`src/rtl/mux_scan_ctrl_if.sv`:
```
// Scan controller bus: mux select/data plus bit stream.
// master = controller side, slave = mux/consumer side.
interface mux_scan_ctrl_if #(
  parameter int SEL_W = 8
);
  logic             start;
  logic [SEL_W-1:0] first_idx;
  logic [SEL_W-1:0] last_idx;
  logic             abort;
  logic [SEL_W-1:0] sel;
  logic             mux_out;
  logic             bit_valid;
  logic             bit_ready;
  logic             bit_data;
  logic             bit_last;
  logic             busy;
  logic             done;
  logic [SEL_W:0]   bit_cnt;

  modport master (
    input  start,
    input  first_idx,
    input  last_idx,
    input  abort,
    input  mux_out,
    input  bit_ready,
    output sel,
    output bit_valid,
    output bit_data,
    output bit_last,
    output busy,
    output done,
    output bit_cnt
  );

  modport slave (
    output start,
    output first_idx,
    output last_idx,
    output abort,
    output mux_out,
    output bit_ready,
    input  sel,
    input  bit_valid,
    input  bit_data,
    input  bit_last,
    input  busy,
    input  done,
    input  bit_cnt
  );
endinterface

```
`src/rtl/mux_scan_ctrl.sv`:
```
// Steps the bit-select mux over [first..last] and
// streams each sampled bit out over valid/ready.
module mux_scan_ctrl #(
  parameter int SEL_W   = 8,
  parameter int MUX_LAT = 1
) (
  input  logic           clk,
  input  logic           rst_n,
  mux_scan_ctrl_if.master bus
);

  typedef enum logic [1:0] {
    S_IDLE,
    S_SETTLE,
    S_PRESENT
  } state_t;

  localparam logic [1:0]       LAT_C   = 2'(MUX_LAT);
  localparam logic [1:0]       SET_ONE = 2'd1;
  localparam logic [SEL_W-1:0] IDX_ONE = SEL_W'(1);
  localparam logic [SEL_W:0]   CNT_ONE = (SEL_W+1)'(1);

  state_t           r_state;
  logic [SEL_W-1:0] r_idx;
  logic [SEL_W-1:0] r_last;
  logic [1:0]       r_settle;
  logic             r_valid;
  logic             r_data;
  logic             r_lastf;
  logic             r_busy;
  logic             r_done;
  logic [SEL_W:0]   r_cnt;

  logic w_hs;
  logic w_settled;
  logic w_go;

  assign w_hs      = r_valid & bus.bit_ready;
  assign w_settled = (r_settle == LAT_C);
  assign w_go      = bus.start & ~bus.abort;

  // The mux select is owned solely by the index register.
  assign bus.sel       = r_idx;
  assign bus.bit_valid = r_valid;
  assign bus.bit_data  = r_data;
  assign bus.bit_last  = r_lastf;
  assign bus.busy      = r_busy;
  assign bus.done      = r_done;
  assign bus.bit_cnt   = r_cnt;

  // Scan FSM with all outputs registered.
  always_ff @(posedge clk or negedge rst_n) begin
    if (!rst_n) begin
      r_state  <= S_IDLE;
      r_idx    <= '0;
      r_last   <= '0;
      r_settle <= '0;
      r_valid  <= 1'b0;
      r_data   <= 1'b0;
      r_lastf  <= 1'b0;
      r_busy   <= 1'b0;
      r_done   <= 1'b0;
      r_cnt    <= '0;
    end else begin
      r_done <= 1'b0;
      unique case (r_state)
        S_IDLE: begin
          if (w_go) begin
            r_idx    <= bus.first_idx;
            r_last   <= bus.last_idx;
            r_cnt    <= '0;
            r_busy   <= 1'b1;
            r_settle <= '0;
            r_state  <= S_SETTLE;
          end
        end
        S_SETTLE: begin
          if (bus.abort) begin
            r_busy   <= 1'b0;
            r_settle <= '0;
            r_state  <= S_IDLE;
          end else if (w_settled) begin
            r_data   <= bus.mux_out;
            r_valid  <= 1'b1;
            r_lastf  <= (r_idx == r_last);
            r_settle <= '0;
            r_state  <= S_PRESENT;
          end else begin
            r_settle <= r_settle + SET_ONE;
          end
        end
        S_PRESENT: begin
          // A bit accepted alongside abort still counts.
          if (w_hs) begin
            r_cnt <= r_cnt + CNT_ONE;
          end
          if (bus.abort) begin
            r_valid <= 1'b0;
            r_busy  <= 1'b0;
            r_state <= S_IDLE;
          end else if (w_hs) begin
            r_valid <= 1'b0;
            if (r_lastf) begin
              r_done  <= 1'b1;
              r_busy  <= 1'b0;
              r_state <= S_IDLE;
            end else begin
              r_idx    <= r_idx + IDX_ONE;
              r_settle <= '0;
              r_state  <= S_SETTLE;
            end
          end
        end
        default: begin
          r_valid <= 1'b0;
          r_busy  <= 1'b0;
          r_state <= S_IDLE;
        end
      endcase
    end
  end

endmodule
```
`src/flat_wrapper.sv`:
```
// flat-port wrapper written by rule: the top's interface ports become plain ports
module mux_scan_ctrl_flat 
#(
  parameter int SEL_W   = 8,
  parameter int MUX_LAT = 1
)
  (clk, rst_n, bus_start, bus_first_idx, bus_last_idx, bus_abort, bus_mux_out, bus_bit_ready, bus_sel, bus_bit_valid, bus_bit_data, bus_bit_last, bus_busy, bus_done, bus_bit_cnt);
  mux_scan_ctrl_if #(.SEL_W(SEL_W)) bus_i ();
  input  logic clk;
  input  logic rst_n;
  input wire logic [$bits(bus_i.start)-1:0] bus_start;
  input wire logic [$bits(bus_i.first_idx)-1:0] bus_first_idx;
  input wire logic [$bits(bus_i.last_idx)-1:0] bus_last_idx;
  input wire logic [$bits(bus_i.abort)-1:0] bus_abort;
  input wire logic [$bits(bus_i.mux_out)-1:0] bus_mux_out;
  input wire logic [$bits(bus_i.bit_ready)-1:0] bus_bit_ready;
  output wire logic [$bits(bus_i.sel)-1:0] bus_sel;
  output wire logic [$bits(bus_i.bit_valid)-1:0] bus_bit_valid;
  output wire logic [$bits(bus_i.bit_data)-1:0] bus_bit_data;
  output wire logic [$bits(bus_i.bit_last)-1:0] bus_bit_last;
  output wire logic [$bits(bus_i.busy)-1:0] bus_busy;
  output wire logic [$bits(bus_i.done)-1:0] bus_done;
  output wire logic [$bits(bus_i.bit_cnt)-1:0] bus_bit_cnt;
  assign bus_i.start = bus_start;
  assign bus_i.first_idx = bus_first_idx;
  assign bus_i.last_idx = bus_last_idx;
  assign bus_i.abort = bus_abort;
  assign bus_i.mux_out = bus_mux_out;
  assign bus_i.bit_ready = bus_bit_ready;
  assign bus_sel = bus_i.sel;
  assign bus_bit_valid = bus_i.bit_valid;
  assign bus_bit_data = bus_i.bit_data;
  assign bus_bit_last = bus_i.bit_last;
  assign bus_busy = bus_i.busy;
  assign bus_done = bus_i.done;
  assign bus_bit_cnt = bus_i.bit_cnt;
  mux_scan_ctrl #(.SEL_W(SEL_W), .MUX_LAT(MUX_LAT)) u_core (.clk(clk), .rst_n(rst_n), .bus(bus_i));
endmodule
```
`config.mk`:
```
export PLATFORM = ihp-sg13g2
export DESIGN_NAME = mux_scan_ctrl_flat
export DESIGN_NICKNAME = d
export VERILOG_FILES = /design/src/rtl/mux_scan_ctrl_if.sv /design/src/rtl/mux_scan_ctrl.sv /design/src/flat_wrapper.sv
export SDC_FILE = /design/constraint.sdc
export NUM_CORES = 1
export LEC_CHECK = 0
export BUFFER_PORTS_ARGS = -buffer_cell sg13g2_buf_1
export CAP_MARGIN = 25
export CORE_MARGIN = 20
export CORE_UTILIZATION = 25
export CTS_BUF_LIST = sg13g2_buf_8
export DETAILED_ROUTE_END_ITERATION = 16
export MAX_ROUTING_LAYER = Metal4
export SLEW_MARGIN = 10
export SYNTH_ARGS = -nofsm -noshare
export SYNTH_HDL_FRONTEND = slang
export SYNTH_SLANG_ARGS = --single-unit
```
`constraint.sdc`:
```
create_clock -name clk -period 1.6 [get_ports clk]
set_clock_uncertainty 0.15 [all_clocks]
set_input_delay 0.16 -clock clk [delete_from_list [all_inputs] [get_ports clk]]
set_output_delay 0.16 -clock clk [all_outputs]
set_load 0.05 [all_outputs]
```
[Word level (Yosys, flattened, before mapping)]
Cells that the tools add are included.
Storage, ports and cells
  register bits: 34
  latch bits: 0
  bits in writable memories: 0
  memory bits (read-only): 0
  input port bits: 22
  output and inout port bits: 22
  word-level logic and storage cells: 79
  memories kept: 0
Cells by class
  add/sub/neg operators: 3
  $mul: 0
  div/mod/pow operators: 0
  $lt $le $gt $ge: 0
  equal/unequal tests: 14
  shifts and indexed selects: 0
  mux-type cells: 37
  bitwise operators: 4
  reduce and logical (&&, ||, !) cells: 11
Operators by type and width (number)
  $mux 8: 4
  $mux 2: 11
  $mux 9: 2
  $pmux 9 s2: 1
  $pmux 8 s2: 1
  $mux 1: 14
  $pmux 2 s3: 2
  $reduce_and 5->1: 2
  $add 9x1->9 const B: 1
  $ne 3x2->1 const B: 3
  $reduce_and 3->1: 3
  $add 8x1->8 const B: 1
  $eq 8x8->1: 1
  $ne 2x2->1 const B: 4
  $reduce_and 4->1: 2
  $ne 2x1->1 const B: 3
  $pmux 1 s3: 2
  $eq 2x1->1 const B: 2
  $reduce_bool 3->1: 1
  $add 2x1->2 const B: 1
  $and 1x1->1: 2
  $eq 2x2->1 const B: 1
  $logic_not 2->1: 1
  $not 1->1: 2
  other kinds (2): 2

[Depth between registers and ports, before layout]
Gate-level depths: netlist of run 1.
  depth after elaboration: 5
  depth in mapped cells: 7
  depth with buffers taken out: 4

[Least setup slack after synthesis of run 1]
Ideal clock, no wire load.
  path type: reg-to-reg
  from: reg u_core.r_valid, in the netlist u_core.bus.bit_valid
  to: reg u_core.r_cnt[6], in the netlist u_core.bus.bit_cnt[6]
  setup time: 0.122 ns
  data arrival time: 1.077 ns
  data required time: 1.328 ns
  setup slack: 0.251 ns
  cell stages (with the launch flop): 6
  buffers on the path: 1
  clock period less this slack: 1.349 ns
  cells stage by stage: dfrbpq_1 nand2_1 mux2_2 buf_8 nor4_1 mux2_1
On the way
  word-level cells in the longest chain between the ends: 3
Ends and longest elaborated chain
  start: declaration: line mux_scan_ctrl.sv:27  | logic r_valid;
  start signal: assignment: line mux_scan_ctrl.sv:58  | r_valid <= 1'b0;
  start signal: assignment: line mux_scan_ctrl.sv:84  | r_valid <= 1'b1;
  start signal: assignment: line mux_scan_ctrl.sv:98  | r_valid <= 1'b0;
  $and 1x1->1: line mux_scan_ctrl.sv:38  | assign w_hs = r_valid & bus.bit_ready;
  $ne 2x1->1 (no source line)
  $reduce_and 3->1 (no source line)
  end signal: assignment: line mux_scan_ctrl.sv:95  | r_cnt <= r_cnt + CNT_ONE;
  end: declaration: line mux_scan_ctrl.sv:32  | logic [SEL_W:0] r_cnt;
No other way between the ends.
A chain may end at the register's enable or synchronous reset.

[Worst setup path after layout of run 1]
  from: reg u_core.r_valid, in the netlist u_core.bus.bit_valid
  to: reg u_core.r_idx[4], in the netlist u_core.bus.sel[4]
On the way
  word-level cells in the longest chain between the ends: 3
Ends and longest elaborated chain
  $and 1x1->1: line mux_scan_ctrl.sv:38
  $ne 2x1->1 (no source line)
  $reduce_and 5->1 (no source line)
  end signal: assignment: line mux_scan_ctrl.sv:69  | r_idx <= bus.first_idx;
  end signal: assignment: line mux_scan_ctrl.sv:108  | r_idx <= r_idx + IDX_ONE;
  end: declaration: line mux_scan_ctrl.sv:24  | logic [SEL_W-1:0] r_idx;
No other way between the ends.

==> results of run 1 <==
## layout make-up
cell class,count,area [um2]
multi-input combinational,137,1490
inverter,16,92.5
sequential,34,1670
fill,864,8740
clock buffer,9,212
timing repair buffer,61,445
clock inverter,6,32.7
## cells in the final DEF (no fill, tap or decap), drive strengths merged, types with 3 or more instances in the layout
cell type and n:
dfrbpq 34, a21o 4, inv 22, nand2 15, o21ai 17, nand3 15
nand2b 9, mux2 17, a21oi 5, xnor2 8, or2 3, nor2b 6
nand4 3, a22oi 8, buf 70, nor2 9, nor3 8
## flip-flops by register name, summed over array words and instances, names as in the netlist, 2 cells and up
| register | cells |
|---|---|
| u_core.r_settle | 2 |
| u_core.r_last | 8 |
| u_core.r_state | 2 |
| u_core.bus.bit_cnt | 9 |
| u_core.bus.sel | 8 |
## cell usage after synthesis, drive strengths merged
library cell,number
nand4,3
nand3,15
inv,16
a22oi,8
dfrbpq,34
nand2,15
or2,3
a21oi,5
a21o,4
nor3,8
and2,1
nor4,2
and4,2
nand2b,9
nor2,9
mux2,17
o21ai,17
or4,1
buf,9
xnor2,8
nor2b,6
nand3b,2
or3,2
## power by group through the flow
stage | clock, W | combinational, W | sequential, W
3_3_place_gp | 0 | 0.000703 | 0.00159
3_5_place_dp | 0 | 0.000712 | 0.00159
5_1_grt | 0.000713 | 0.000771 | 0.00161
4_1_cts | 0.000680 | 0.000717 | 0.00159
6_report | 0.000670 | 0.000710 | 0.00158
2_1_floorplan | 0 | 0.000339 | 0.00176
## metrics by stage
stage | total power (W) | instances | hold slack (ps)
global placement | 0.00229 | 248 | 124
floorplan | 0.00210 | 196 | 68.7
finish | 0.00296 | 263 | 28.6
global route | 0.00309 | 263 | 17.5
CTS | 0.00298 | 263 | 18.6
detailed placement | 0.00231 | 248 | 139
## metal layers
layer | GRT usage (%) | share of wire (%)
Metal5 | - | 0
Metal4 | 0 | 0.93
Metal3 | 6.88 | 48
Metal2 | 9.58 | 51
## cell families after synthesis
logic type	count (synthesis)	share of synthesized area, %
buffers and inverters	25	6.04
AND/OR/NAND/NOR	78	21.7
multiplexers	17	9.23
XOR/XNOR	8	3.45
flip-flops	34	49.5
AO/OA/AOI/OAI	34	10.0
## worst reg2reg max path, stage delays in order, from the launching register on
cell and delay (ps):
dfrbpq_1 220, nand3b_1 150, o21ai_1 300, buf_1 200
nand3_1 100, a22oi_1 100
## final timing paths
| path | from | to | cells after the start |
|---|---|---|---|
| min in group asynchronous | rst_n | u_core.bus.sel[5] | 1 |
| hold / removal | bus_last_idx[0] | u_core.r_last[0] | 2 |
| setup / recovery | u_core.bus.bit_valid | u_core.bus.sel[4] | 5 |
| hold reg to reg | u_core.r_settle[1] | u_core.r_settle[1] | 2 |
| max in group asynchronous | rst_n | u_core.bus.bit_data | 2 |
| setup reg to reg | u_core.bus.bit_valid | u_core.bus.sel[4] | 5 |
==> flow_summary.ini, run 1 <==
[status]
run_status = finished clean

[setup_path]
cp_top_family = compound AO/OA/AOI/OAI gates
required_ps = 1490
path_buf_inv = 1
cp_max_fo = 6
arrival_ps = 1250
worst_path_max_delay_cell = o21ai_1
ff2ff_setup_slack_ps = 240
end_kind = register
start_kind = register
crit_chain = nand3b_1 -> o21ai_1 -> buf_1 -> nand3_1 -> a22oi_1
cp_slowest_stage_delay_ps = 300
criticalPathCategory = reg -> reg

[pwr]
irDropWorstVdd_uv = 7060
power_frac_comb_pct = 23.9
sw_frac_of_total_pct = 28.9
clockPowerShare_pct = 22.6
p_int_w = 0.00211
p_seq_share_pct = 53.4
power_density_mw_per_mm2 = 752
p_switching_w = 0.000856
power_leakage_nw = 559

[route]
wl_metal3_um = 3300
drt_pass1_iterations = 4
num_vias = 1577
routed_wl_um = 6900
wl_metal2_um = 3530
ant_nets = 0
viasPerCell = 6.00
drtIter0Drc = 69
drc_errors = 0
wl_per_cell_um = 26.2
dr_wl_metal4_um = 64

[clock_tree]
cts.repair.resized = 0
cts_root_buffer = buf_8
cts_buffers = 9
clk_pin_slew_ps = 30
cts_sinks = 34
h-tree-depth = 3
postCtsHoldBufs = 0
cts_buffer_depth = 2
cts_setup_buffers = 0
cts_tree = built
clk_latency_ps = 170

[timing]
fmax_mhz = 737
setup_ws_ps = 243
hold_viol_final = 0
post-route-period-util_pct = 84.8
drv_fanout = 0
fin_crit_ps = 1360
relSlewSlack_pct = 86.7
tns_ps = 0
rsz0062_at_grt = false
finalSetupViolCount = 0
final_max_slew_viol_count = 0
worst_slew_pin_slew_ps = 333

[die]
start_util_pct = 26.5
dieArea_mm2 = 0.0243
die_height_um = 156
core_mm2 = 0.0127
tap-cell-count = 0
row_count = 29
dieWidth_um = 156
ioPinCount = 44

[place]
place_ws_ps = 244
hpwl_um = 5410
portBuffers = 43
gp_congestion = 0.647
place_area_mm2 = 0.00370

[synth]
synthTopCellsByArea = dfrbpq_1 50%, mux2_1 8.6%, o21ai_1 4.6%
yosysTopAreaCellShare_pct = 49.5
yosysTopAreaCell = dfrbpq_1
yosysWarnings = 1
ys_ff_latch = 34
synth_area_per_cell_um2 = 17.2
synth_area_mm2 = 0.00336
synthesis.instances = 196
synthDistinctLibCells = 31
syn_nets = 218
yosysSeqAreaShare_pct = 49.5

[cells_and_area]
antenna_cells = 0
stdcell_area_mm2 = 0.00394
drive_gt1_share_pct = 6.84
final_nets = 281
post-route-util_pct = 31.1
syn_to_final_growth_pct = 17.2

[worst_hold_path]
holdCritPathClass = in -> reg

[global_routing]
grt_overflow = 0
grt_pass1_vias = 1677
grt_start_max_net_pins = 9
antenna_found_initial = 0
track_usage_pct = 5.62
grt_first_pass_wirelength_um = 10700

[run]
drv_cap = 0
(Power assumes the default switching activity.)
==> inputs of run 2 (changes only) <==
- ABC_AREA: unset -> 1
- clock period: 1.6 -> 1.4 ns (I/O delays scaled with it)
==> run 2 against run 1 <==
Effect of this change:
- synthesized cell count fell by 8.7%
- core utilization is 1.2 points higher
- cell count shrank 3.4%
- area after synthesis down 11%
- worst setup slack worse by 120 ps
- non-clock buffer count up 2
- sequential cell count unchanged
- clock-buffer cell count is the same
- power increased by 25%
- sequential power grew 22%
- critical path type unchanged
- largest power group unchanged
- highest routed layer unchanged
==> flow_summary.ini, run 2 <==
[synth]
synth_ff_type = dfrbpq_1
yosysTopAreaCell = dfrbpq_1
synth_area_mm2 = 0.00299
synthesis.instances = 179
syn_nets = 201
synth_area_per_cell_um2 = 16.7
synthTopCellsByArea = dfrbpq_1 56%, mux2_1 5.5%, nor2_1 5.3%
yosysTopAreaCellShare_pct = 55.6
synthTopCellsByCount = 34 x dfrbpq_1, 22 x inv_1, 22 x nor2_1, 15 x nand2_1, 14 x a21oi_1
synthDistinctLibCells = 25
yosysSeqAreaShare_pct = 55.6
yosysWarnings = 1
ys_ff_latch = 34
synth_most_common_cell = dfrbpq_1

[place]
place_ws_ps = 47.5
portBuffers = 43
placedCellCount = 233
hpwl_um = 4930
gp_congestion = 0.614

[timing]
final_max_slew_viol_count = 0
hold_viol_final = 0
fmax_mhz = 780
setup_ws_ps = 118
relSlewSlack_pct = 90.7
rsz0062_at_grt = false
drv_fanout = 0
tns_ps = 0
fin_crit_ps = 1280
worst_slew_pin_slew_ps = 232
post-route-period-util_pct = 91.6
finalSetupViolCount = 0

[worst_hold_path]
hold_start = bus_first_idx[1]
holdCritPathClass = in -> reg
hold_end = u_core.bus.sel[1]
holdPathStages = 3

[setup_path]
arrival_ps = 1170
rr_startpoint = u_core.r_state[1]
worst_path_max_delay_cell = dfrbpq_1
start_kind = register
crit_chain = inv_1 -> nor2_2 -> buf_1 -> buf_1 -> nand3_1 -> o21ai_1 -> nand2_1 -> o21ai_1
required_ps = 1290
end_kind = register
ff2ff_setup_slack_ps = 120
r2r_cells = 8
criticalPathCategory = reg -> reg
cp_slowest_stage_delay_ps = 230
timing.rr.end = u_core.bus.sel[5]
cp_max_fo = 6

[clock_tree]
h-tree-depth = 3
cts_buffers = 9
cts_sinks = 34
cts_tree = built
clk_pin_slew_ps = 20
clk_latency_ps = 170
cts_root_buffer = buf_8
cts_buffer_depth = 2

[route]
ant_nets = 0
drc_errors = 0
wl_per_cell_um = 24.1
viasPerCell = 5.38
routed_wl_um = 6130
num_vias = 1366
drt_pass1_iterations = 4
drtIter0Drc = 41

[cells_and_area]
drive_gt1_share_pct = 8.66
fillers = 767
layout_common_cells = 57 x buf_1, 34 x dfrbpq_1, 28 x inv_1, 22 x nor2_1, 15 x nand2_1
ff_latch_area_mm2 = 0.00167
final_nets = 272
syn_to_final_growth_pct = 24.2
final_common_cell = buf_1
largest_reg_flops = 9
fin_cells = 254
antenna_cells = 0
multi_input_area_mm2 = 0.00118

[global_routing]
grt_start_max_net_pins = 9
grt_first_pass_wirelength_um = 9360
grt_pass1_vias = 1481
grt_overflow = 0
antenna_found_initial = 0
track_usage_pct = 5.52

[pwr]
power_leakage_nw = 505
irDropWorstVdd_uv = 5380
power_density_mw_per_mm2 = 997

[die]
dieArea_mm2 = 0.0223
ioPinCount = 44
dieWidth_um = 149
core_mm2 = 0.0115
die_height_um = 149
tap-cell-count = 0
start_util_pct = 26.0
row_count = 28

[status]
run_status = finished clean

[run]
drv_cap = 0
run 2: cell types whose count changed in the layout (fill, tap and decap cells not counted), sizes merged, moves of 6 or more:
| cell | change |
|---|---|
| nor2 | +15 |
| a21oi | +9 |
| mux2 | -8 |
| o21ai | -8 |
| inv | +7 |
| xnor2 | -7 |
| xor2 | +7 |
| nand2b | -6 |
| nand3 | -6 |
run 2: critical path, delay by kind of cell, from the launching register on:
| family | cells | cell delay (ps) |
|---|---|---|
| buffers and inverters | 3 | 360 |
| AO/OA/AOI/OAI | 2 | 150 |
| AND/OR/NAND/NOR | 3 | 280 |
| flip-flops | 1 | 230 |
run 2: cells by family (layout without fill, tap and decap cells):
family,Yosys count,after routing,share of synthesized area (%)
xor+xnor,8,8,3.88
mux,9,9,5.45
buf+inv,26,101,4.97
simple gates,75,75,21.6
compound gates,27,27,8.48
flops,34,34,55.6
run 2: how the worst max path moves through the flow:
stage                                    start               endpoint  slack [ps]  cells after the start
after global routing         u_core.r_state[1]  u_core.bus.bit_cnt[8]           8                      9
after CTS                    u_core.r_state[1]  u_core.bus.bit_cnt[3]          60                      6
final                        u_core.r_state[1]      u_core.bus.sel[5]         120                      8
after detailed placement             bus_abort  u_core.bus.bit_cnt[4]          50                      7
after floorplan           u_core.bus.bit_valid  u_core.bus.bit_cnt[8]          70                      9
after global placement               bus_abort  u_core.bus.bit_cnt[6]          80                      7
run 2: final cells by class:
type | count | share of cell area, %
Clock buffer | 9 | 5.71
Clock inverter | 6 | 0.878
Inverter | 23 | 3.41
Multi-Input combinational cell | 119 | 31.7
Sequential cell | 34 | 44.8
Timing Repair Buffer | 63 | 13.5
run 2: timing repair:
| action | 4_1_cts | 5_1_grt |
|---|---|---|
| hold endpoints to repair | 4 | 0 |
| resized for setup | 0 | 1 |
| setup buffers | 0 | 2 |
| hold buffers | 4 | 0 |
| endpoints found under the setup margin | 0 | 2 |
run 2: stage by stage:
step                hold slack [ps]  util [%]  area, um2  power (W)
floorplan                      48.7         -       2990    0.00266
global placement                119      29.4       3390    0.00295
detailed placement              125      29.4       3390    0.00297
CTS                            2.25      32.1       3700    0.00375
global route                   6.15      32.3       3720    0.00389
finish                         5.09      32.3       3720    0.00371
run 2: power by group:
part	internal [W]	switching (W)
clock	0.000484	0.000276
sequential	0.00176	0.000174
combinational	0.000345	0.000671
run 2: metal layers:
layer | wire, um | share of wire, % | track usage (%)
Metal5 | 0 | 0 | -
Metal4 | 101 | 1.6 | 0
Metal3 | 2840 | 46 | 6.86
Metal2 | 3180 | 52 | 9.30
